==> config.mk <==
export PLATFORM = asap7
export DESIGN_NAME = dma_cmd_engine
export DESIGN_NICKNAME = d
export VERILOG_FILES = /design/src/rtl/irb_pkg.sv /design/src/rtl/dma_addr_gen.sv /design/src/rtl/dma_cmd_engine.sv
export SDC_FILE = /design/constraint.sdc
export NUM_CORES = 1
export LEC_CHECK = 0
export BUFFER_PORTS_ARGS = -buffer_cell BUFx2_ASAP7_75t_R
export CORE_MARGIN = 1
export CORE_UTILIZATION = 57
export CORNER = TC
export DETAILED_ROUTE_END_ITERATION = 16
export PLACE_DENSITY = 0.83
export SYNTH_ARGS = -nofsm -noshare
export SYNTH_HDL_FRONTEND = slang
export SYNTH_SLANG_ARGS = --single-unit
==> constraint.sdc <==
# times in ps, capacitances in fF
create_clock -name clk -period 570 [get_ports clk]
set_input_delay 28.5 -clock clk [delete_from_list [all_inputs] [get_ports clk]]
set_output_delay 28.5 -clock clk [all_outputs]
set_load 1 [all_outputs]
==> src/rtl/irb_pkg.sv <==
// Shared types and default constants for the controller-to-DMA command path.
// Region bases and per-command lengths are defaults for dma_cmd_engine parameters.
package irb_pkg;

    typedef enum logic [2:0] {
        OP_INF = 3'd0,
        OP_FMI = 3'd1,
        OP_KEX = 3'd2,
        OP_KPW = 3'd3,
        OP_KDW = 3'd4,
        OP_FMO = 3'd5
    } dma_op_t;

    typedef enum logic [2:0] {
        S_IDLE,
        S_SETUP,
        S_RD_BUF,
        S_RD_LAT,
        S_REQ,
        S_WAIT_R,
        S_DONE
    } dma_state_t;

    localparam logic [31:0] DMA_INF_BASE = 32'h0000_0000;
    localparam logic [31:0] DMA_FMI_BASE = 32'h0001_0000;
    localparam logic [31:0] DMA_KEX_BASE = 32'h0002_0000;
    localparam logic [31:0] DMA_KPW_BASE = 32'h0003_0000;
    localparam logic [31:0] DMA_KDW_BASE = 32'h0004_0000;
    localparam logic [31:0] DMA_FMO_BASE = 32'h0008_0000;

    localparam int unsigned DMA_TI_ROWS = 4;
    localparam int unsigned DMA_TI_COLS = 4;
    localparam int unsigned DMA_TO_ROWS = 2;
    localparam int unsigned DMA_TO_COLS = 2;
    localparam int unsigned DMA_KEX_LEN = 8;
    localparam int unsigned DMA_KPW_LEN = 8;
    localparam int unsigned DMA_KDW_LEN = 9;
    localparam int unsigned DMA_CNT_W   = 16;

    function automatic logic is_legal_op(input logic [2:0] op);
        return op <= 3'(OP_FMO);
    endfunction

endpackage

==> src/rtl/dma_addr_gen.sv <==
// Row/column walker for DMA bursts: produces word address, beat index and last flag.
// Row base is accumulated by stride on each row wrap, so no multiplier is needed.
module dma_addr_gen
    import irb_pkg::*;
#(
    parameter int unsigned ADDR_W = 32,
    parameter int unsigned CNT_W  = DMA_CNT_W
) (
    input  logic              clk,
    input  logic              rst,
    input  logic              i_init,
    input  logic              i_step,
    input  logic [CNT_W-1:0]  i_rows,
    input  logic [CNT_W-1:0]  i_cols,
    input  logic [ADDR_W-1:0] i_stride,
    input  logic [ADDR_W-1:0] i_base,
    output logic [ADDR_W-1:0] o_addr,
    output logic [CNT_W-1:0]  o_beat,
    output logic              o_last
);

    logic [CNT_W-1:0]  r_row;
    logic [CNT_W-1:0]  r_col;
    logic [CNT_W-1:0]  r_beat;
    logic [ADDR_W-1:0] r_row_base;
    logic              w_col_wrap;

    assign w_col_wrap = (r_col == i_cols - 1'b1);

    always_ff @(posedge clk or negedge rst) begin
        if (!rst) begin
            r_row      <= '0;
            r_col      <= '0;
            r_beat     <= '0;
            r_row_base <= '0;
        end else if (i_init) begin
            r_row      <= '0;
            r_col      <= '0;
            r_beat     <= '0;
            r_row_base <= i_base;
        end else if (i_step) begin
            r_beat <= r_beat + 1'b1;
            if (w_col_wrap) begin
                r_col      <= '0;
                r_row      <= r_row + 1'b1;
                r_row_base <= r_row_base + i_stride;
            end else begin
                r_col <= r_col + 1'b1;
            end
        end
    end

    assign o_addr = r_row_base + ADDR_W'(r_col);
    assign o_beat = r_beat;
    assign o_last = (r_row == i_rows - 1'b1) && w_col_wrap;

endmodule

==> src/rtl/dma_cmd_engine.sv <==
// Responder side of the controller-to-DMA command interface: runs one command as a
// sequence of single-word memory transactions, loading buffers or draining the output tile.
module dma_cmd_engine
    import irb_pkg::*;
#(
    parameter int unsigned       ADDR_W   = 32,
    parameter logic [ADDR_W-1:0] INF_BASE = ADDR_W'(DMA_INF_BASE),
    parameter logic [ADDR_W-1:0] FMI_BASE = ADDR_W'(DMA_FMI_BASE),
    parameter logic [ADDR_W-1:0] KEX_BASE = ADDR_W'(DMA_KEX_BASE),
    parameter logic [ADDR_W-1:0] KPW_BASE = ADDR_W'(DMA_KPW_BASE),
    parameter logic [ADDR_W-1:0] KDW_BASE = ADDR_W'(DMA_KDW_BASE),
    parameter logic [ADDR_W-1:0] FMO_BASE = ADDR_W'(DMA_FMO_BASE),
    parameter int unsigned       TI_ROWS  = DMA_TI_ROWS,
    parameter int unsigned       TI_COLS  = DMA_TI_COLS,
    parameter int unsigned       TO_ROWS  = DMA_TO_ROWS,
    parameter int unsigned       TO_COLS  = DMA_TO_COLS,
    parameter int unsigned       KEX_LEN  = DMA_KEX_LEN,
    parameter int unsigned       KPW_LEN  = DMA_KPW_LEN,
    parameter int unsigned       KDW_LEN  = DMA_KDW_LEN
) (
    input  logic              clk,
    input  logic              rst,
    input  logic              s_dma,
    input  logic [2:0]        dma_op,
    input  logic [31:0]       dma_info1,
    input  logic [31:0]       dma_info2,
    input  logic [31:0]       dma_mem_info1,
    input  logic [31:0]       dma_mem_info2,
    output logic              f_dma,
    output logic              cmd_err,
    output logic [63:0]       inf_conv,
    output logic              mem_req,
    output logic              mem_we,
    output logic [ADDR_W-1:0] mem_addr,
    output logic [31:0]       mem_wdata,
    input  logic              mem_gnt,
    input  logic              mem_rvalid,
    input  logic [31:0]       mem_rdata,
    output logic              buf_wr_en,
    output logic [2:0]        buf_sel,
    output logic [15:0]       buf_addr,
    output logic [31:0]       buf_wdata,
    output logic              obuf_rd_en,
    output logic [15:0]       obuf_addr,
    input  logic [31:0]       obuf_rdata,
    output logic [63:0]       cmd_info
);

    localparam int unsigned CNT_W = DMA_CNT_W;

    dma_state_t r_state;
    logic [2:0]  r_op;
    logic [31:0] r_info1;
    logic [31:0] r_info2;
    logic [31:0] r_mem_info1;
    logic [31:0] r_mem_info2;
    logic [63:0] r_inf_conv;
    logic        r_f_dma;
    logic        r_cmd_err;
    logic        r_mem_req;
    logic        r_mem_we;
    logic [31:0] r_mem_wdata;
    logic        r_buf_wr_en;
    logic [15:0] r_buf_addr;
    logic [31:0] r_buf_wdata;
    logic        r_obuf_rd_en;

    logic [ADDR_W-1:0] w_region;
    logic [ADDR_W-1:0] w_base;
    logic [ADDR_W-1:0] w_stride;
    logic [ADDR_W-1:0] w_addr;
    logic [CNT_W-1:0]  w_rows;
    logic [CNT_W-1:0]  w_cols;
    logic [CNT_W-1:0]  w_beat;
    logic              w_last;
    logic              w_init;
    logic              w_step;

    // Geometry depends only on latched op and inf_conv, so it is stable for the whole command.
    always_comb begin
        w_region = INF_BASE;
        w_rows   = CNT_W'(1);
        w_cols   = CNT_W'(2);
        w_stride = '0;
        case (r_op)
            OP_FMI: begin
                w_region = FMI_BASE;
                w_rows   = CNT_W'(TI_ROWS);
                w_cols   = CNT_W'(TI_COLS);
                w_stride = ADDR_W'(r_inf_conv[7:0]);
            end
            OP_KEX: begin
                w_region = KEX_BASE;
                w_cols   = CNT_W'(KEX_LEN);
            end
            OP_KPW: begin
                w_region = KPW_BASE;
                w_cols   = CNT_W'(KPW_LEN);
            end
            OP_KDW: begin
                w_region = KDW_BASE;
                w_cols   = CNT_W'(KDW_LEN);
            end
            OP_FMO: begin
                w_region = FMO_BASE;
                w_rows   = CNT_W'(TO_ROWS);
                w_cols   = CNT_W'(TO_COLS);
                w_stride = ADDR_W'(r_inf_conv[7:0] >> r_inf_conv[41]);
            end
            default: ;
        endcase
    end

    assign w_base = w_region + ADDR_W'(r_mem_info2) + ADDR_W'(r_mem_info1);
    assign w_init = (r_state == S_SETUP);
    // Reads advance on returned data, writes advance on grant.
    assign w_step = ((r_state == S_WAIT_R) && mem_rvalid)
                 || ((r_state == S_REQ) && mem_gnt && r_mem_we);

    dma_addr_gen #(
        .ADDR_W (ADDR_W),
        .CNT_W  (CNT_W)
    ) u_addr_gen (
        .clk      (clk),
        .rst      (rst),
        .i_init   (w_init),
        .i_step   (w_step),
        .i_rows   (w_rows),
        .i_cols   (w_cols),
        .i_stride (w_stride),
        .i_base   (w_base),
        .o_addr   (w_addr),
        .o_beat   (w_beat),
        .o_last   (w_last)
    );

    always_ff @(posedge clk or negedge rst) begin
        if (!rst) begin
            r_state      <= S_IDLE;
            r_op         <= '0;
            r_info1      <= '0;
            r_info2      <= '0;
            r_mem_info1  <= '0;
            r_mem_info2  <= '0;
            r_inf_conv   <= '0;
            r_f_dma      <= 1'b0;
            r_cmd_err    <= 1'b0;
            r_mem_req    <= 1'b0;
            r_mem_we     <= 1'b0;
            r_mem_wdata  <= '0;
            r_buf_wr_en  <= 1'b0;
            r_buf_addr   <= '0;
            r_buf_wdata  <= '0;
            r_obuf_rd_en <= 1'b0;
        end else begin
            r_f_dma     <= 1'b0;
            r_buf_wr_en <= 1'b0;
            if (s_dma && (r_state != S_IDLE)) begin
                r_cmd_err <= 1'b1;
            end
            case (r_state)
                S_IDLE: begin
                    if (s_dma) begin
                        r_op        <= dma_op;
                        r_info1     <= dma_info1;
                        r_info2     <= dma_info2;
                        r_mem_info1 <= dma_mem_info1;
                        r_mem_info2 <= dma_mem_info2;
                        if (is_legal_op(dma_op)) begin
                            r_state <= S_SETUP;
                        end else begin
                            r_cmd_err <= 1'b1;
                            r_f_dma   <= 1'b1;
                            r_state   <= S_DONE;
                        end
                    end
                end
                S_SETUP: begin
                    if (r_op == OP_FMO) begin
                        r_obuf_rd_en <= 1'b1;
                        r_state      <= S_RD_BUF;
                    end else begin
                        r_mem_req <= 1'b1;
                        r_mem_we  <= 1'b0;
                        r_state   <= S_REQ;
                    end
                end
                S_RD_BUF: begin
                    r_obuf_rd_en <= 1'b0;
                    r_state      <= S_RD_LAT;
                end
                S_RD_LAT: begin
                    r_mem_wdata <= obuf_rdata;
                    r_mem_req   <= 1'b1;
                    r_mem_we    <= 1'b1;
                    r_state     <= S_REQ;
                end
                S_REQ: begin
                    if (mem_gnt) begin
                        r_mem_req <= 1'b0;
                        r_mem_we  <= 1'b0;
                        if (!r_mem_we) begin
                            r_state <= S_WAIT_R;
                        end else if (w_last) begin
                            r_f_dma <= 1'b1;
                            r_state <= S_DONE;
                        end else begin
                            r_obuf_rd_en <= 1'b1;
                            r_state      <= S_RD_BUF;
                        end
                    end
                end
                S_WAIT_R: begin
                    if (mem_rvalid) begin
                        if (r_op == OP_INF) begin
                            if (w_beat == '0) r_inf_conv[31:0]  <= mem_rdata;
                            else              r_inf_conv[63:32] <= mem_rdata;
                        end else begin
                            r_buf_wr_en <= 1'b1;
                            r_buf_addr  <= w_beat[15:0];
                            r_buf_wdata <= mem_rdata;
                        end
                        if (w_last) begin
                            r_f_dma <= 1'b1;
                            r_state <= S_DONE;
                        end else begin
                            r_mem_req <= 1'b1;
                            r_state   <= S_REQ;
                        end
                    end
                end
                S_DONE: begin
                    r_state <= S_IDLE;
                end
                default: r_state <= S_IDLE;
            endcase
        end
    end

    assign f_dma      = r_f_dma;
    assign cmd_err    = r_cmd_err;
    assign inf_conv   = r_inf_conv;
    assign mem_req    = r_mem_req;
    assign mem_we     = r_mem_we;
    assign mem_addr   = w_addr;
    assign mem_wdata  = r_mem_wdata;
    assign buf_wr_en  = r_buf_wr_en;
    assign buf_sel    = r_op;
    assign buf_addr   = r_buf_addr;
    assign buf_wdata  = r_buf_wdata;
    assign obuf_rd_en = r_obuf_rd_en;
    assign obuf_addr  = w_beat[15:0];
    assign cmd_info   = {r_info2, r_info1};

endmodule

# Yosys cells after proc, flatten, opt, wreduce, memory -nomap -nowiden
# Cells that the tools add are included.
[word_totals]
word_cells = 128
reg_bits = 364
[op_classes]
shifts = 1
eq_ne = 20
bitwise_logic = 2
n_lt_le_gt_ge = 1
reduce_logical = 25
n_addsub = 9
n_mux = 49
[ops]
columns = ["cell", "count"]
rows = [
  ["2-to-1 mux 16 bit", 8],
  ["one-hot mux 20 bit (5 select lines)", 1],
  ["adder 32 bit", 3],
  ["2-to-1 mux 32 bit", 3],
  ["one-hot mux 32 bit (2 select lines)", 1],
  ["adder 16 x 1 -> 16 bit, second input constant", 3],
  ["adder 32 x 16 -> 32 bit", 1],
  ["equality test 16 bit", 2],
  [">> shifter 8 x 1 -> 32 bit", 1],
  ["2-to-1 mux 1 bit", 21],
  ["2-to-1 mux 3 bit", 7],
  ["one-hot mux 3 bit (6 select lines)", 1],
  ["zero test 16 bit", 1],
  ["!= test 2 bit, second input constant", 8],
  ["equality test 3 x 2 -> 1 bit, second input constant", 4],
  ["equality test 3 bit, second input constant", 4],
  ["one-hot mux 4 bit (3 select lines)", 1],
  ["AND reduction 5 bit", 2],
  ["one-hot mux 1 bit (3 select lines)", 3],
  ["AND reduction 3 bit", 3],
  ["nonzero test 3 bit", 3],
  ["AND reduction 4 bit", 2],
  ["equality test 3 x 1 -> 1 bit, second input constant", 2],
  ["zero test 3 bit", 2],
  ["other kinds (13)", 20],
]

# Longest topological paths before layout
[logic_depth]
depth_word = 10
ltp_mapped = 16

# Modules after synthesis
# A second synthesis with hierarchy kept.
[unflattened]
hier_cells = 2732
hier_area_um2 = 366.060
[modules_own_cells]
columns = ["module", "seq_area_each_um2", "n_inst", "cells_per_inst", "area_per_inst_um2"]
rows = [
  ["dma_cmd_engine", 107.659, 1, 1693, 233.863],
  ["dma_addr_gen", 30.326, 1, 1039, 132.197],
]

# Worst setup path before layout
# Ideal clock, no wire load.
[synth_path]
kind = "register -> register"
from = "reg r_op[2], in the netlist buf_sel[2]"
to = "reg u_addr_gen.r_row_base[28]"
setup_time_ps = 24.6
n_path_buf = 3
arrival_ps = 469.5
path_stages_with_launch = 15
setup_slack_ps = 75.9
required_ps = 545.4
path_cell_list = "DFFASRHQNx1 -> BUFx3 -> BUFx2 -> INVx1 -> AND3x1 -> BUFx2 -> FAx1 -> XOR2x2 -> NAND2x1 -> OAI21x1 -> AO31x2 -> AO221x1 -> XNOR2x2 -> OA211x2 -> AOI21x1"
[synth_between]
elab_chain_cells = 7
word_cells_on_any_way = 19
[synth_lines]
columns = ["element", "line", "source"]
rows = [
  ["start: declaration", "dma_cmd_engine.sv:52", "logic [2:0] r_op;"],
  ["start signal: assignment", "dma_cmd_engine.sv:164", "r_op <= dma_op;"],
  ["branches (longest 7 deep; another with adder 32 bit)", "-", ""],
  ["end signal: assignment", "dma_addr_gen.sv:40", "r_row_base <= i_base;"],
  ["end signal: assignment", "dma_addr_gen.sv:46", "r_row_base <= r_row_base + i_stride;"],
  ["end: declaration", "dma_addr_gen.sv:25", "logic [ADDR_W-1:0] r_row_base;"],
]
# Parallel ways; which one is timed is not known. The select of a mux whose other input is x is not followed.
# A chain may end at the register's enable or synchronous reset.

# Final worst setup path
[layout_path]
from = "reg u_addr_gen.r_row_base[0]"
to = "out mem_addr[16]"
[layout_between]
elab_chain_cells = 1
[layout_lines]
columns = ["element", "line", "source"]
rows = [
  ["adder 32 x 16 -> 32 bit", "dma_addr_gen.sv:53", "assign o_addr = r_row_base + ADDR_W'(r_col);"],
  ["end: declaration", "dma_cmd_engine.sv:34", "output logic [ADDR_W-1:0] mem_addr,"],
]
# Every way passes these cells.

==> results.txt <==
crit-path cells -> OR2x2 > INVx2 > FAx1 > MAJx2 > OA221x2 > OA22x2 > AO221x1 > AO21x1 > AO21x1 > OA211x2 > OR3x1 > AND2x2 > XOR2x2 > BUFx3
Final nets -> 3,855
Detailed Route Iter0 Violations -> 766
Worst EP arrival -> 540 ps
CTS max path bufs -> 3
crit-path leading delay family -> compound AO/OA/AOI/OAI gates
CTS tree -> built
root buffer cell -> BUFx8
critical path endpoint -> mem_addr[16]
reg2reg path depth -> 12
drt pass-1 iters -> 4
max_cap viols -> 0
Pint -> 3.26 mW
Top cell by count, worst path -> AO21x1
Rows -> 86
Pwr Density -> 12,900 mW/mm^2
Levels on crit path -> 14
Netlist cell types -> 47
M2 Wirelength -> 2610 um
# setup viols final -> 0
hold_sp -> mem_rdata[31]
first-pass GRT wire length -> 13,700 um
Slew @ Worst Pin -> 216 ps
Post-route DRC -> 0
HP Class -> in -> reg
status -> complete, but fails checks
share of post-route cells with drive strength above 1 -> 0.445
Clock Skews -> 9.14 ps
synthesized area -> 316 sq um
pin count of the biggest net entering global routing -> 118
Detailed Place HPWL -> 5680 um
cell with the largest stage delay on the worst path -> DFFASRHQNx1
predominant post-synthesis flop cell -> DFFASRHQNx1
H-tree Lvls -> 1
RSZ-0062 raised after global routing -> true
# clock sinks -> 364
core region area -> 545 sq um
# placed instances -> 3,180
Sequential Power Share -> 0.290
Max Fclk -> 1760 MHz
DR WL M4 -> 1400 um
clock share of power -> 0.105
launch point of the worst path -> u_addr_gen.r_row_base[0]
endpoints failing hold -> 1
gr ovfl total -> 0
total CTS buffers -> 21
Via density -> 7.15
peak supply drop -> 5300 uV
Placer Congestion -> 0.616
fin crit share -> 0.997
slowest stage delay, CP -> 62 ps
maximum fanout along the worst path -> 3
ANT cells -> 0
area grow syn2layout -> 32.3%
Tot GR Track Use -> 0.163
Die Width -> 25.5 um
flops & latches, synth -> 364
Synth Instances -> 2,292
Starting Density -> 0.579
static leakage power -> 305 nW
Die Y -> 25.5 um
minimum clock period after layout -> 568 ps
failing checks -> negative hold slack
Seq/Total Area, Yosys -> 0.437
worst hold path cell count -> 5
Die ar. -> 653 sq um
Comb pwr share -> 0.606
wirelength, routed -> 8970 um
io pins -> 465
yosys warns -> 1
DP Worst Slack -> 48.7 ps
RR Endpoint -> u_addr_gen.r_row_base[28]
Switch Pwr -> 2.16 mW
Slew Viols, Final -> 0
Wirelength per Cell -> 2.34 um
max_slew headroom -> 0.324
vias -> 27,418
Sum Neg Setup Slack -> 0 ps
R2R setup slack -> 44 ps
Worst EP required -> 542 ps
M3 WL -> 4570 um
CP Capture Type -> primary output
type of origin of the critical path -> flip-flop
Clock transition at path regs -> 25 ps
Switching Fraction -> 0.398
post-route insts no fill -> 3,834
antenna-violating nets left -> 0
clock latency on the worst-skew pair -> 93 ps
CP Class -> reg -> out
worst hold slack -> -0.0932 ps
Bufs and invs on worst path -> 2
vias in the first global route -> 25,460
R2R Path Start -> buf_sel[2]
syn avg cell area -> 0.138 sq um
final worst slack -> 1.56 ps
IO buf count -> 464
asr flop ratio synth -> 1.00
-- cells in the final DEF, fill, tap and decap left out, types with 6 or more instances in the layout --
master / netlist / routed
AND4x1: 18 / 18
AO221x1: 9 / 9
DFFASRHQNx1: 364 / 364
INVx1: 300 / 297
OAI21x1: 39 / 39
XNOR2x2: 106 / 106
AOI21x1: 18 / 18
AO21x1: 338 / 338
OA211x2: 15 / 15
OR5x1: 14 / 14
MAJx2: 30 / 30
FAx1: 7 / 7
AO32x1: 6 / 6
BUFx8: 0 / 6
AOI211x1: 7 / 7
INVx2: 3 / 6
OA21x2: 67 / 67
OR3x1: 67 / 67
TIEHIx1: 1 / 364
BUFx3: 8 / 53
AND3x1: 95 / 95
AO22x1: 8 / 8
AND2x2: 110 / 110
BUFx6f: 0 / 6
OR4x1: 42 / 42
AND5x1: 8 / 8
BUFx2: 137 / 1057
BUFx16f: 0 / 18
OR2x2: 48 / 48
XOR2x2: 75 / 75
NAND2x1: 64 / 64
NOR2x1: 251 / 251
-- synth_stat cells (2+ instances only) --
cell         count  area share
AND2x2         110       0.030
AND3x1          95       0.026
AND4x1          18      0.0058
AND5x1           8      0.0030
AO211x2          3      0.0022
AO21x1         338       0.094
AO221x1          9      0.0042
AO22x1           8      0.0033
AO31x2           3      0.0022
AO32x1           6      0.0022
AOI211x1         7      0.0039
AOI21x1         18      0.0066
AOI22x1          2     0.00092
BUFx2          137       0.032
BUFx3            8      0.0022
BUFx4f           2     0.00074
DFFASRHQNx1    364        0.44
FAx1             7      0.0045
INVx1          300       0.042
INVx2            3     0.00055
MAJx2           30       0.012
NAND2x1         64       0.018
NAND3x1          5      0.0025
NOR2x1         251       0.069
NOR3x1           5      0.0025
OA211x2         15      0.0055
OA21x2          67       0.022
OA22x2           4      0.0018
OA31x2           2      0.0014
OA33x2           2     0.00092
OAI21x1         39       0.014
OR2x2           48       0.013
OR3x1           67       0.019
OR4x1           42       0.014
OR5x1           14      0.0052
XNOR2x2        106       0.054
XOR2x2          75       0.038
-- state kept, by name, summed over array words and instances, names as in the netlist, 3 cells and up --
| name | flops |
|---|---|
| buf_addr | 16 |
| buf_sel | 3 |
| buf_wdata | 32 |
| inf_conv | 64 |
| mem_wdata | 32 |
| r_info1 | 32 |
| r_info2 | 32 |
| r_mem_info1 | 32 |
| r_mem_info2 | 32 |
| r_state | 3 |
| u_addr_gen.o_beat | 16 |
| u_addr_gen.r_col | 16 |
| u_addr_gen.r_row | 16 |
| u_addr_gen.r_row_base | 32 |
-- how the worst min path moves through the flow --
stage	endpoint	slack [ps]
global placement	r_info1[9]	53
floorplan	buf_addr[0]	7
detailed placement	r_info1[30]	53
finish	inf_conv[63]	-0.09
CTS	buf_sel[2]	0.2
global route	r_info1[1]	0.5
-- cell type report --
| type | count | area (sq um) |
|---|---|---|
| clock inverters | 10 | 2.00 |
| fillers | 2150 | 127 |
| clock buffers | 27 | 7.23 |
| well taps | 172 | 5.02 |
| flip-flops and latches | 364 | 138 |
| multi-input cells | 1476 | 154 |
| tie cells | 364 | 15.9 |
| repair buffers | 1117 | 83.0 |
| inverters | 304 | 13.4 |
-- power groups by stage --
stage / sequential [mW] / clock (mW) / combinational, mW
after global routing: 1.59 / 0.586 / 3.40
final: 1.57 / 0.566 / 3.28
after global placement: 1.56 / 0 / 2.87
after CTS: 1.55 / 0.565 / 3.21
after floorplan: 1.41 / 0 / 2.47
after detailed placement: 1.57 / 0 / 2.91
-- layer usage --
layer,part of all wire,vias up,global-route usage
M2,0.29,14538,0.351
M3,0.51,2753,0.354
M4,0.16,350,0.0514
M5,0.044,4,0.0371
M7,0,-,0
M1,-,9773,-
M6,0.00011,0,0
-- kinds of logic after synthesis --
logic type	count (synthesis)	share of synthesized area
flip-flops	364	0.437
AO/OA/AOI/OAI	527	0.167
AND/OR/NAND/NOR	730	0.210
adder cells (fa/ha/maj)	37	0.0170
XOR/XNOR	182	0.0924
buffers and inverters	451	0.0768
other	1	0.000138
-- through the flow --
step / power [mW] / utilization / cell area, sq um
after floorplan: 3.88 / - / 332
after global placement: 4.43 / 0.667 / 364
after global routing: 5.58 / 0.767 / 418
final: 5.41 / 0.767 / 418
after CTS: 5.32 / 0.765 / 417
after detailed placement: 4.47 / 0.667 / 364
-- tightest hold or removal path, delay by kind of cell --
kind | cells | cell delay (ps)
buffers and inverters | 3 | 51
AND/OR/NAND/NOR | 1 | 15
AO/OA/AOI/OAI | 1 | 18
-- repair_timing --
action                                 4_1_cts  5_1_grt
pin swaps                                   10       13
cloned                                       0        0
endpoints found under the hold margin      366        3
setup endpoints to repair                    5        5
hold buffers                               593        3
setup buffers                               14        7
Note: power is estimated with default switching activity, not from simulation.
